$ cat config.mk
export PLATFORM = asap7
export DESIGN_NAME = sn_count
export DESIGN_NICKNAME = d
export VERILOG_FILES = /design/src/rtl/sn_count.sv
export SDC_FILE = /design/constraint.sdc
export NUM_CORES = 1
export LEC_CHECK = 0
export ABC_CLOCK_PERIOD_IN_PS = 442
export CORE_UTILIZATION = 45
export CORNER = BC
export DETAILED_ROUTE_END_ITERATION = 10
export DONT_BUFFER_PORTS = 1
export GPL_ROUTABILITY_DRIVEN = 0
export SYNTH_ARGS = -nofsm -noshare
export SYNTH_HDL_FRONTEND = slang
export SYNTH_SLANG_ARGS = --single-unit
$ cat constraint.sdc
# times in ps, capacitances in fF
create_clock -name CLK -period 442 [get_ports CLK]
set_input_delay 44.2 -clock CLK [delete_from_list [all_inputs] [get_ports CLK]]
set_output_delay 44.2 -clock CLK [all_outputs]
set_load 5 [all_outputs]
$ cat src/rtl/sn_count.sv
// Stochastic-number window counter: decodes a unipolar, bipolar or two-line bit stream into a signed count.
// Optional continuous back-to-back windows when SN_COUNT_CONT_EN is defined.
module sn_count #(
    parameter logic [1:0] MODE = 2'd0
) (
    input  logic        CLK,
    input  logic        RST,
    input  logic        EN,
    input  logic        SN_IN_P,
    input  logic        SN_IN_N,
    input  logic [31:0] DATA_IN,
    input  logic        LEN_WE,
    input  logic        START,
    output logic [31:0] DATA_OUT,
    output logic        VALID,
    output logic        BUSY
);

`ifdef SN_COUNT_CONT_EN
    localparam bit CONT = 1'b1;
`else
    localparam bit CONT = 1'b0;
`endif

    typedef enum logic [1:0] {
        S_IDLE,
        S_RUN,
        S_DONE
    } state_t;

    state_t      state;
    state_t      state_nxt;
    logic [30:0] len;
    logic [30:0] len_nxt;
    logic [30:0] wlen;
    logic [30:0] cnt;
    logic [31:0] acc;
    logic [31:0] delta;
    logic [31:0] acc_add;
    logic [31:0] acc_fin;
    logic [31:0] result;
    logic        go;
    logic        last;
    logic        unused_msb;

    assign unused_msb = DATA_IN[31];

    // A write in the same cycle as START must be the length that gets latched.
    assign len_nxt = LEN_WE ? DATA_IN[30:0] : len;
    assign go      = START && (state != S_RUN);

    always_comb begin
        delta = {31'd0, SN_IN_P};
        if (MODE >= 2'd2) begin
            delta = {31'd0, SN_IN_P} - {31'd0, SN_IN_N};
        end
    end

    assign acc_add = acc + delta;

    // A zero-length window closes on the first RUN cycle without counting.
    assign last = (state == S_RUN)
               && ((wlen == 31'd0) || (EN && (cnt == wlen - 31'd1)));

    assign acc_fin = (wlen == 31'd0) ? acc : acc_add;

    always_comb begin
        result = acc_fin;
        if (MODE == 2'd1) begin
            result = {acc_fin[30:0], 1'b0} - {1'b0, wlen};
        end
    end

    always_ff @(posedge CLK) begin
        if (RST) begin
            state <= S_IDLE;
        end else begin
            state <= state_nxt;
        end
    end

    always_comb begin
        state_nxt = state;
        unique case (state)
            S_IDLE: begin
                if (START) state_nxt = S_RUN;
            end
            S_RUN: begin
                if (last) state_nxt = CONT ? S_RUN : S_DONE;
            end
            S_DONE: begin
                if (START) state_nxt = S_RUN;
            end
            default: state_nxt = S_IDLE;
        endcase
    end

    always_ff @(posedge CLK) begin
        if (RST) begin
            len      <= 31'd0;
            wlen     <= 31'd0;
            cnt      <= 31'd0;
            acc      <= 32'd0;
            DATA_OUT <= 32'd0;
            VALID    <= 1'b0;
            BUSY     <= 1'b0;
        end else begin
            len <= len_nxt;
            if (CONT) begin
                VALID <= 1'b0;
            end
            if (go) begin
                wlen  <= len_nxt;
                cnt   <= 31'd0;
                acc   <= 32'd0;
                VALID <= 1'b0;
                BUSY  <= 1'b1;
            end else if (state == S_RUN) begin
                if (last) begin
                    DATA_OUT <= result;
                    VALID    <= 1'b1;
                    if (CONT) begin
                        wlen <= len_nxt;
                        cnt  <= 31'd0;
                        acc  <= 32'd0;
                    end else begin
                        BUSY <= 1'b0;
                    end
                end else if (EN) begin
                    acc <= acc_add;
                    cnt <= cnt + 31'd1;
                end
            end
        end
    end

endmodule

-- Word level (Yosys, flattened, before mapping)
Index checks and enable logic that the tools add are counted.
- multiplexer cells: 8
- add/subtract/negate cells: 3
- reductions and logical operators: 15
- divide/modulo/power cells: 0
- order comparisons: 0
- equal/unequal tests: 6
- bitwise gates (word level): 2
- shift-type cells: 0
- multipliers: 0
- operator list (kind ; number):
    adder 32 x 1 -> 32 bit ; 1
    two-way mux 32 bit ; 1
    adder 31 x 1 -> 31 bit, second input constant ; 1
    equality test 31 bit ; 1
    logical NOT 31 bit ; 1
    two-way mux 31 bit ; 1
    subtractor 31 x 1 -> 31 bit, second input constant ; 1
    AND reduction 2 bit ; 3
    AND reduction 3 bit ; 2
    two-way mux 2 bit ; 2
    != test 2 x 1 -> 1 bit, second input constant ; 2
    case mux 2 bit (2 select lines) ; 1
    nonzero test 2 bit ; 2
    OR reduction 2 bit ; 2
    logical AND 1 bit ; 3
    two-way mux 1 bit ; 3
    equality test 2 x 1 -> 1 bit, second input constant ; 1
    equality test 2 bit, second input constant ; 1
    logical NOT 2 bit ; 1
    != test 2 bit, second input constant ; 1
    NOT 1 bit ; 2
    logical OR 1 bit ; 1
- latch bits: 0
- memories kept: 0
- ROM bits: 0
- word-level logic and storage cells: 42
- bits in writable memories: 0
- register bits: 161

-- Logic depth before layout (Yosys ltp)
Gate-level depths: netlist (run 1).
- word-level depth: 8
- mapped depth: 15
- mapped depth without buffers: 9

-- Worst setup path before layout (run 1)
No wires, ideal clock.
- path type: flip-flop to flip-flop
- from: register cnt[1]
- to: register cnt[25]
- required time: 426.8 ps
- library setup time: 15.2 ps
- data arrival time: 345.0 ps
- path buffers: 1
- cell stages (with the launch flop): 11
- path slack: 81.8 ps
- cells stage by stage: DFFHQNx1 > OR4x1 > OR3x1 > OR3x1 > OR5x1 > OR5x1 > OR3x1 > BUFx4f > OR4x1 > OAI21x1 > OA211x2
- word-level cells in the longest chain between the ends: 6
- elaborated cells between the ends (all ways): 7
- classes of those cells: add/sub: 1; eq/ne: 1; bitwise: 1; reduce/logical: 4
- ends and longest elaborated chain (item ; line ; RTL):
    start, declared ; 36 ; logic [30:0] cnt;
    start signal, assigned ; 131 ; cnt <= cnt + 31'd1;
    branches (longest 6 deep; another with adder 31 x 1 -> 31 bit) ; n/a ;
Parallel ways; which one is timed is not known.
A chain may end at the register's enable or synchronous reset.

-- Final worst setup path (run 1)
- from: register wlen[1]
- to: register acc[24]
- word-level cells in the longest chain between the ends: 7
- elaborated cells between the ends (all ways): 8
- classes of those cells: add/sub: 1; eq/ne: 1; bitwise: 1; reduce/logical: 5
- ends and longest elaborated chain (item ; line ; RTL):
    start, declared ; 35 ; logic [30:0] wlen;
    start signal, assigned ; 113 ; wlen <= len_nxt;
    start signal, assigned ; 123 ; wlen <= len_nxt;
    subtractor 31 x 1 -> 31 bit ; 63 ; && ((wlen == 31'd0) || (EN && (cnt == wlen - 31'd1)));
    equality test 31 bit ; 63 ;
    logical AND 1 bit ; 63 ;
    logical OR 1 bit * ; 63 ;
    logical AND 1 bit * ; 63 ;
    NOT 1 bit (no source line) * ; n/a ;
    AND reduction 3 bit (no source line) * ; n/a ;
    end signal, assigned ; 103 ; acc <= 32'd0;
    end signal, assigned ; 115 ; acc <= 32'd0;
    end signal, assigned ; 125 ; acc <= 32'd0;
    end, declared ; 37 ; logic [31:0] acc;
Every way passes the cells marked *; elsewhere a longest branch is shown, timed or not.

==> flow_summary.json, run 1 <==
{
  "clkLatencyLatePin_ps": 63,
  "grt_overflow": 0,
  "grt_pass1_wl_um": 3680,
  "tightestPinTransition_ps": 190,
  "tns_ps": 0,
  "root_buffer": "BUFx4",
  "grt_use_total_pct": 7.72,
  "htreeDepth": 4,
  "p_per_area_nw_per_um2": 9710,
  "cp-start-kind": "flip-flop",
  "critical_path_required_ps": 495,
  "via_count": 8532,
  "port_buffers": 0,
  "ios": 73,
  "drt_first_pass_iters": 4,
  "seqPwrFrac_pct": 45.2,
  "critPathArrivalTime_ps": 474,
  "wire_per_inst_um": 2.02,
  "ir_worst_vdd_mv": 3.23,
  "clock.fmax_ghz": 2.37,
  "fp.dieW_um": 18.9,
  "slowest_delay_ps": 59,
  "utilization_pct": 48.5,
  "p_leak_nw": 87.4,
  "core_area_um2": 283,
  "endpoint_kind": "flip-flop",
  "slew_viol_final": 0,
  "numCtsBuffers": 17,
  "ant_nets": 0,
  "cp_common_cell": "AND4x1",
  "max-clock-path-buffers": 2,
  "hold_class": "primary input to flip-flop",
  "cts_hold_buffers": 64,
  "power_frac_clock_pct": 39.9,
  "worstPathCellList": "AND5x1 > BUFx6f > AND4x1 > XNOR2x2 > AND4x1 > AND5x1 > AND4x1 > OR2x2 > BUFx6f > OA211x2 > OR2x2",
  "async_flop_share_pct": 0,
  "syn_area_um2": 129,
  "synth_cells": 1012,
  "viasPerCell": 7.45,
  "slowest_stage": "AND5x1",
  "rsz0062_at_grt": "no",
  "setup_viol": 0,
  "start_util_pct": 45.6,
  "fillers": 1436,
  "fin_crit_sh_pct": 95.4,
  "yosys_most_used_dff": "DFFHQNx1",
  "grt_pass1_vias": 7654,
  "cap_violations": 0,
  "die_h_um": 18.9,
  "internal_power_w": 0.000959,
  "status": "completed",
  "rows": 62,
  "synth_nets": 1051,
  "period_minus_slack_ps": 421,
  "grt_max_degree": 63,
  "yosysWarnings": 1,
  "dp_hpwl_um": 1520,
  "clock-sinks": 161,
  "wl_m2_um": 1060,
  "num_antenna_cells": 0,
  "path_class": "flip-flop to flip-flop",
  "yosys_register_bits": 161,
  "syn_avg_cell_area_um2": 0.128,
  "cp_top_family": "simple AND/OR/NAND/NOR gates",
  "synth_cell_types": 31,
  "finalHoldViolCount": 0,
  "tritoncts": "built",
  "p_sw_w": 0.000374,
  "final_nets": 1047,
  "cts_setup_buffers": 0,
  "wl_m3_um": 1100,
  "slew_headroom_pct": 40.6,
  "swShare_pct": 28.0,
  "fin_skew_ps": 5.16,
  "path_clk_slew_ps": 14,
  "ctsResizeCount": 0,
  "dr_wl_m4_um": 123,
  "area_growth_pct": 6.37,
  "synth-seq-area-share_pct": 36.4,
  "drcViolationCount": 0,
  "drive_gt1_share_pct": 31.7,
  "critPathBufInv": 2,
  "drt_iter0_markers": 276,
  "comb_power_share_pct": 14.9,
  "crit_fanout": 48,
  "die-area_um2": 358,
  "wirelength_um": 2320
}
## area by class of cell
type / instances / area (µm²) / area share [%]
clock buffers: 20 / 4.04 / 2.94
clock inverters: 12 / 2.20 / 1.60
inverters: 64 / 2.81 / 2.05
multi-input cells: 682 / 71.2 / 51.9
flip-flops and latches: 161 / 46.9 / 34.2
well taps: 124 / 3.62 / 2.63
repair buffers: 82 / 6.43 / 4.68
## worst paths after layout
kind                        start  cells past startpoint  slack [ps]              endpoint
min reg2reg   cnt[5]$_SDFFE_PP0P_                      1          41   cnt[5]$_SDFFE_PP0P_
max          wlen[1]$_SDFFE_PP0P_                     11          21  acc[24]$_SDFFE_PP0P_
max reg2reg  wlen[1]$_SDFFE_PP0P_                     11          21  acc[24]$_SDFFE_PP0P_
min                       SN_IN_P                      2           5   acc[0]$_SDFFE_PP0P_
## cells in the mapped netlist, drive strengths merged (14+ instances only)
cell type	n	area share, %
AND2	14	0.95
AND3	48	3.3
AND4	31	2.5
AO21	31	2.1
BUF	105	6.3
DFFHQN	161	36
INV	64	2.2
NAND2	97	6.6
NOR2	28	1.9
OA21	39	3.1
OA211	64	5.8
OAI21	55	5.0
OR2	23	1.6
OR3	116	7.9
OR4	28	2.2
XNOR2	44	5.5
XOR2	23	2.9
## routing by layer
| metal | global-route usage, % | part of all wire [%] |
|---|---|---|
| M7 | 0 | 0 |
| M6 | 0 | 0 |
| M5 | 1.70 | 1.6 |
| M4 | 1.85 | 5.3 |
| M3 | 15.2 | 47 |
| M2 | 18.9 | 46 |
## layout by cell type, fill, tap and decap left out, drive strengths merged
cell type | Yosys | routed
AND5 | 8 | 8
OA21 | 39 | 39
AO31 | 1 | 1
OR3 | 116 | 116
DFFHQN | 161 | 161
AO21 | 31 | 31
NAND2 | 97 | 97
NAND3 | 4 | 4
OR4 | 28 | 28
CKINVDC | 0 | 4
OR5 | 10 | 10
OAI21 | 55 | 55
XNOR2 | 44 | 44
AND2 | 14 | 14
AND4 | 31 | 31
NOR3 | 1 | 1
AOI211 | 3 | 3
XOR2 | 23 | 23
BUF | 105 | 102
AOI21 | 13 | 13
OA211 | 64 | 64
AND3 | 48 | 48
INV | 64 | 72
NOR2 | 28 | 28
AOI22 | 1 | 1
OR2 | 23 | 23
## kinds of logic (layout without fill, tap and decap cells)
group	count (synthesis)	in the layout	synth area share [%]
AO/OA/AOI/OAI	207	207	17.8
flip-flops	161	161	36.4
XOR/XNOR	67	67	8.34
AND/OR/NAND/NOR	408	408	29.0
buffers and inverters	169	178	8.43
## power by group through the flow
| stage | sequential, W | combinational (W) | clock (W) |
|---|---|---|---|
| after detailed placement | 0.000620 | 0.000180 | 0 |
| after floorplan | 0.000613 | 0.000187 | 0 |
| final | 0.000602 | 0.000199 | 0.000532 |
| after global placement | 0.000620 | 0.000179 | 0 |
| after global routing | 0.000604 | 0.000207 | 0.000556 |
| after CTS | 0.000603 | 0.000198 | 0.000539 |
## registers in the layout, indices dropped and copies added (netlist names)
name / cells
len: 31
BUSY: 1
cnt: 31
DATA_OUT: 32
VALID: 1
state: 2
acc: 32
wlen: 31
## per-stage QoR
step                      setup WS, ps  std cells  instance area [µm²]  power [W]  hold slack [ps]
after floorplan                   81.8       1012                  129   0.000800             38.6
after global placement            39.5       1046                  126   0.000799             40.9
after detailed placement          37.3       1046                  126   0.000800             40.4
after CTS                         37.5       1142                  137    0.00134            0.194
after global routing              21.5       1145                  137    0.00137             1.96
final                             20.5       1145                  137    0.00133             5.25
Note: power is estimated with default switching activity, not from simulation.
==> run 2, diff against run 1 <==
- CELL_PAD_IN_SITES_DETAIL_PLACEMENT: unset -> 2
- CELL_PAD_IN_SITES_GLOBAL_PLACEMENT: unset -> 2
- CORE_UTILIZATION: 45 -> 42
- PLACE_DENSITY_LB_ADDON: unset -> 0.1
==> run 2 against run 1 <==
Compared with the run above: via count is 1.8% higher; hold slack got worse by 1.3 ps; wire length up 19%; sequential power about the same; sequential share of layout area is 0.17 points higher; highest routed layer unchanged.
==> flow_summary.json, run 2 (synthesis gave the netlist of run 1 again) <==
{
  "status": "completed",
  "wirelength_um": 2760,
  "ff2ff_setup_slack_ps": 14,
  "ios": 73,
  "cts_setup_buffers": 0,
  "internal_power_w": 0.000993,
  "p_sw_w": 0.000358,
  "place_ws_ps": 26.0,
  "fin_area_um2": 137,
  "drive_gt1_share_pct": 31.5,
  "hold_depth": 2,
  "htreeDepth": 4,
  "start_util_pct": 42.7,
  "rsz0062_at_grt": "no",
  "slew_headroom_pct": 41.0,
  "top_regs": "DATA_OUT: 32 flops, acc: 32 flops",
  "dp_cells": 1046,
  "clkLatencyLatePin_ps": 64,
  "num_antenna_cells": 0,
  "wl_m2_um": 1180,
  "tns_ps": 0,
  "drt_first_pass_iters": 4,
  "clock.fmax_ghz": 2.34,
  "ant_nets": 0,
  "slew_viol_final": 0,
  "layout_common_cells": "161 x DFFHQNx1, 115 x OR3x1, 97 x NAND2x1",
  "hold_class": "primary input to flip-flop",
  "tightestPinTransition_ps": 189,
  "cp-start-kind": "flip-flop",
  "p_leak_nw": 87.2,
  "wire_per_inst_um": 2.41,
  "rows": 64,
  "min_from": "SN_IN_P",
  "die-area_um2": 381,
  "comb_power_share_pct": 14.7,
  "setup_viol": 0,
  "finalHoldViolCount": 0,
  "fin_crit_sh_pct": 96.8,
  "power_frac_clock_pct": 40.6,
  "period_minus_slack_ps": 428,
  "core_area_um2": 302,
  "die_h_um": 19.5,
  "r2r_cells": 10,
  "r2r_end": "cnt[29]$_SDFFE_PP0P_",
  "area_growth_pct": 5.84,
  "grt_overflow": 0,
  "via_count": 8683,
  "max-clock-path-buffers": 2,
  "drcViolationCount": 0,
  "ir_worst_vdd_mv": 3.13,
  "final_nets": 1044,
  "numCtsBuffers": 17,
  "critPathArrivalTime_ps": 482,
  "drt_iter0_markers": 234,
  "wl_m3_um": 1440,
  "p_per_area_nw_per_um2": 9890,
  "grt_use_total_pct": 8.75,
  "grt_pass1_vias": 8579,
  "fin_skew_ps": 4.86,
  "dpl_cell_area_um2": 126,
  "min_to": "acc[0]$_SDFFE_PP0P_",
  "swShare_pct": 26.5,
  "cap_violations": 0,
  "final_cell_count_no_fill": 1145,
  "tritoncts": "built",
  "dr_wl_m4_um": 99,
  "fp.dieW_um": 19.5,
  "dp_hpwl_um": 1850,
  "grt_max_degree": 63,
  "worst_slack_ps": 14.2,
  "crit_fanout": 52,
  "final_common_cell": "DFFHQNx1",
  "root_buffer": "BUFx4",
  "grt_pass1_wl_um": 4360,
  "worstReg2RegStart": "wlen[5]$_SDFFE_PP0P_",
  "critical_path_required_ps": 496,
  "seqPwrFrac_pct": 44.7,
  "routed.top_layer": "M5",
  "path_clk_slew_ps": 13,
  "path_class": "flip-flop to flip-flop",
  "endpoint_kind": "flip-flop",
  "clock-sinks": 161,
  "viasPerCell": 7.58,
  "port_buffers": 0
}
==> run 2: worst max-delay path by stage <==
| stage | start | to | slack, ps |
|---|---|---|---|
| final | wlen[5]$_SDFFE_PP0P_ | cnt[29]$_SDFFE_PP0P_ | 14 |
| after floorplan | cnt[1]$_SDFFE_PP0P_ | cnt[25]$_SDFFE_PP0P_ | 82 |
| after global placement | wlen[5]$_SDFFE_PP0P_ | cnt[28]$_SDFFE_PP0P_ | 30 |
| after detailed placement | wlen[5]$_SDFFE_PP0P_ | cnt[29]$_SDFFE_PP0P_ | 26 |
| after global routing | wlen[5]$_SDFFE_PP0P_ | cnt[28]$_SDFFE_PP0P_ | 9 |
| after CTS | wlen[5]$_SDFFE_PP0P_ | cnt[29]$_SDFFE_PP0P_ | 27 |
==> run 2: power by group through the flow <==
| stage | sequential (W) | clock [W] | combinational [W] |
|---|---|---|---|
| 4_1_cts | 0.000604 | 0.000555 | 0.000199 |
| 3_5_place_dp | 0.000621 | 0 | 0.000179 |
| 6_report | 0.000604 | 0.000548 | 0.000199 |
| 2_1_floorplan | 0.000613 | 0 | 0.000187 |
| 3_3_place_gp | 0.000621 | 0 | 0.000176 |
| 5_1_grt | 0.000606 | 0.000569 | 0.000208 |
==> run 2: worst max-delay path: stages, from the launching register on <==
cell and delay, ps:
DFFHQNx1 54, AND4x1 62, AND4x1 50, AND3x1 25
XNOR2x2 21, AND5x1 30, AND4x1 43, OR2x2 27
BUFx6f 25, OA211x2 34, AO21x1 12
==> run 2: area by class of cell <==
| type | instances | area (µm²) |
|---|---|---|
| fillers | 1841 | 166 |
| multi-input cells | 682 | 71.2 |
| flip-flops and latches | 161 | 46.9 |
| repair buffers | 79 | 6.15 |
| clock buffers | 23 | 4.74 |
| well taps | 128 | 3.73 |
| inverters | 64 | 2.81 |
| clock inverters | 8 | 0.977 |
==> run 2: through the flow <==
stage	total power, W	util (%)	hold slack (ps)
2_1_floorplan	0.000800	-	38.6
3_3_place_gp	0.000797	41.6	40.5
3_5_place_dp	0.000800	41.6	40.9
4_1_cts	0.00136	45.2	0.866
5_1_grt	0.00138	45.2	1.47
6_report	0.00135	45.2	3.91
==> run 2: what timing repair did <==
| action | CTS | global route |
|---|---|---|
| endpoints found under the hold margin | 59 | 0 |
| gates resized for setup | 0 | 0 |
| hold buffers | 68 | 0 |
==> run 2: layer usage <==
layer  vias to the layer above  track usage [%]
M2                        4948             19.5
M4                          40             1.94
M7                           -                0
M6                           0                0
M5                           0             1.82
M3                         216             18.9
M1                        3479                -
==> run 3, diff against run 2 <==
- SETUP_SLACK_MARGIN: unset -> 40.0
==> run 3 against run 2 <==
Compared with the run above: global-route usage about the same; final cell count rose by 0.35%; final area is 0.46% higher.
==> flow_summary.json, run 3 (synthesis gave the netlist of run 1 again) <==
{
  "status": "completed",
  "cp_top_family": "simple AND/OR/NAND/NOR gates",
  "dp_hpwl_um": 1850,
  "seqPwrFrac_pct": 44.6,
  "max-clock-path-buffers": 2,
  "cap_violations": 0,
  "swShare_pct": 26.5,
  "min_from": "SN_IN_P",
  "area_growth_pct": 6.33,
  "ios": 73,
  "critical_path_required_ps": 496,
  "grt_overflow": 0,
  "htreeDepth": 4,
  "critPathBufInv": 1,
  "rsz0062_at_grt": "no",
  "cp.depth": 10,
  "drive_gt1_share_pct": 32.5,
  "r2r_cells": 10,
  "r2r_end": "cnt[29]$_SDFFE_PP0P_",
  "final_common_cell": "DFFHQNx1",
  "tightestPinTransition_ps": 189,
  "fillers": 1852,
  "final_nets": 1048,
  "min_to": "acc[0]$_SDFFE_PP0P_",
  "worst_slack_ps": 50.9,
  "core_area_um2": 302,
  "ir_worst_vdd_mv": 3.13,
  "slowest_delay_ps": 55,
  "finalHoldViolCount": 0,
  "root_buffer": "BUFx4",
  "fp.dieW_um": 19.5,
  "top_regs": "DATA_OUT: 32 flops, acc: 32 flops",
  "ff2ff_setup_slack_ps": 51,
  "clock-sinks": 161,
  "crit_fanout": 52,
  "cp_common_cell": "AND4x2",
  "layout_common_cells": "158 x DFFHQNx1, 114 x OR3x1, 97 x NAND2x1",
  "period_minus_slack_ps": 391,
  "wirelength_um": 2780,
  "tns_ps": 0,
  "worstReg2RegStart": "wlen[9]$_SDFFE_PP0P_",
  "power_frac_clock_pct": 40.4,
  "ant_nets": 0,
  "numCtsBuffers": 17,
  "slew_headroom_pct": 41.0,
  "critPathArrivalTime_ps": 445,
  "fin_crit_sh_pct": 88.5,
  "die-area_um2": 381,
  "slowest_stage": "DFFHQNx1",
  "slew_viol_final": 0,
  "path_class": "flip-flop to flip-flop",
  "wire_per_inst_um": 2.42,
  "tritoncts": "built",
  "hold_class": "primary input to flip-flop",
  "die_h_um": 19.5,
  "viasPerCell": 7.56,
  "via_count": 8692,
  "drcViolationCount": 0,
  "grt_pass1_vias": 8593,
  "p_per_area_nw_per_um2": 9880,
  "port_buffers": 0,
  "drt_first_pass_iters": 4,
  "cp-start-kind": "flip-flop",
  "p_sw_w": 0.000359,
  "clkLatencyLatePin_ps": 64,
  "comb_power_share_pct": 15.0,
  "hold_depth": 2,
  "rows": 64,
  "fin_skew_ps": 4.73,
  "grt_max_degree": 63,
  "place_ws_ps": 26.0,
  "endpoint_kind": "flip-flop",
  "worstPathCellList": "AND4x1 > AND4x2 > AND3x1 > XNOR2x2 > AND5x1 > AND4x2 > OR2x2 > BUFx6f > OA211x2 > AO21x1",
  "internal_power_w": 0.000997,
  "clock.fmax_ghz": 2.56,
  "drt_iter0_markers": 208,
  "path_clk_slew_ps": 13,
  "p_leak_nw": 87.8,
  "start_util_pct": 42.7,
  "grt_pass1_wl_um": 4370,
  "grt_use_total_pct": 8.77,
  "setup_viol": 0,
  "num_antenna_cells": 0
}
## run 3: cell types whose count changed in the layout (fill, tap and decap cells not counted), moves of 3 or more
cell | before | now
AND4x1 | 31 | 28
AND4x2 | 0 | 3
BUFx3 | 7 | 11
DFFHQNx1 | 161 | 158
DFFHQNx2 | 0 | 3
## run 3: power by group through the flow
stage          clock network, W  logic (W)  registers (W)
2_1_floorplan                 0   0.000187       0.000613
3_3_place_gp                  0   0.000176       0.000621
3_5_place_dp                  0   0.000179       0.000621
4_1_cts                0.000555   0.000200       0.000605
5_1_grt                0.000569   0.000213       0.000606
6_report               0.000547   0.000204       0.000605
## run 3: final cells by class
type	instances	area [µm²]	area share (%)
clock buffers	23	4.74	3.45
clock inverters	8	0.977	0.712
inverters	64	2.81	2.05
multi-input cells	682	71.5	52.1
flip-flops and latches	161	47.0	34.2
well taps	128	3.73	2.72
repair buffers	83	6.50	4.74
## run 3: per-layer routing
layer  vias to the layer above  GRT usage, %  wire, µm
M4                          36          1.93       104
M1                        3487             -         -
M2                        4927          19.6      1190
M7                           -             0         0
M3                         242          19.0      1440
M6                           0             0         0
M5                           0          1.82        46
## run 3: through the flow
stage	hold slack (ps)	utilization [%]	total power, W	area, µm²	instances
2_1_floorplan	38.6	-	0.000800	129	1012
3_3_place_gp	40.5	41.6	0.000797	126	1046
3_5_place_dp	40.9	41.6	0.000800	126	1046
4_1_cts	0.866	45.2	0.00136	137	1145
5_1_grt	1.47	45.4	0.00139	137	1149
6_report	4.22	45.4	0.00136	137	1149
## run 3: worst max path at each step
stage / start / end / slack (ps)
floorplan: cnt[1]$_SDFFE_PP0P_ / cnt[25]$_SDFFE_PP0P_ / 82
global placement: wlen[5]$_SDFFE_PP0P_ / cnt[28]$_SDFFE_PP0P_ / 30
detailed placement: wlen[5]$_SDFFE_PP0P_ / cnt[29]$_SDFFE_PP0P_ / 26
CTS: wlen[5]$_SDFFE_PP0P_ / cnt[29]$_SDFFE_PP0P_ / 42
global route: wlen[1]$_SDFFE_PP0P_ / cnt[28]$_SDFFE_PP0P_ / 43
finish: wlen[9]$_SDFFE_PP0P_ / cnt[29]$_SDFFE_PP0P_ / 51
## run 3: what timing repair did
item | 4_1_cts | 5_1_grt
pin swaps | 0 | 1
endpoints found under the hold margin | 59 | 0
setup buffers | 0 | 4
resized for setup | 2 | 6
hold buffers | 68 | 0
setup endpoints to repair | 31 | 25
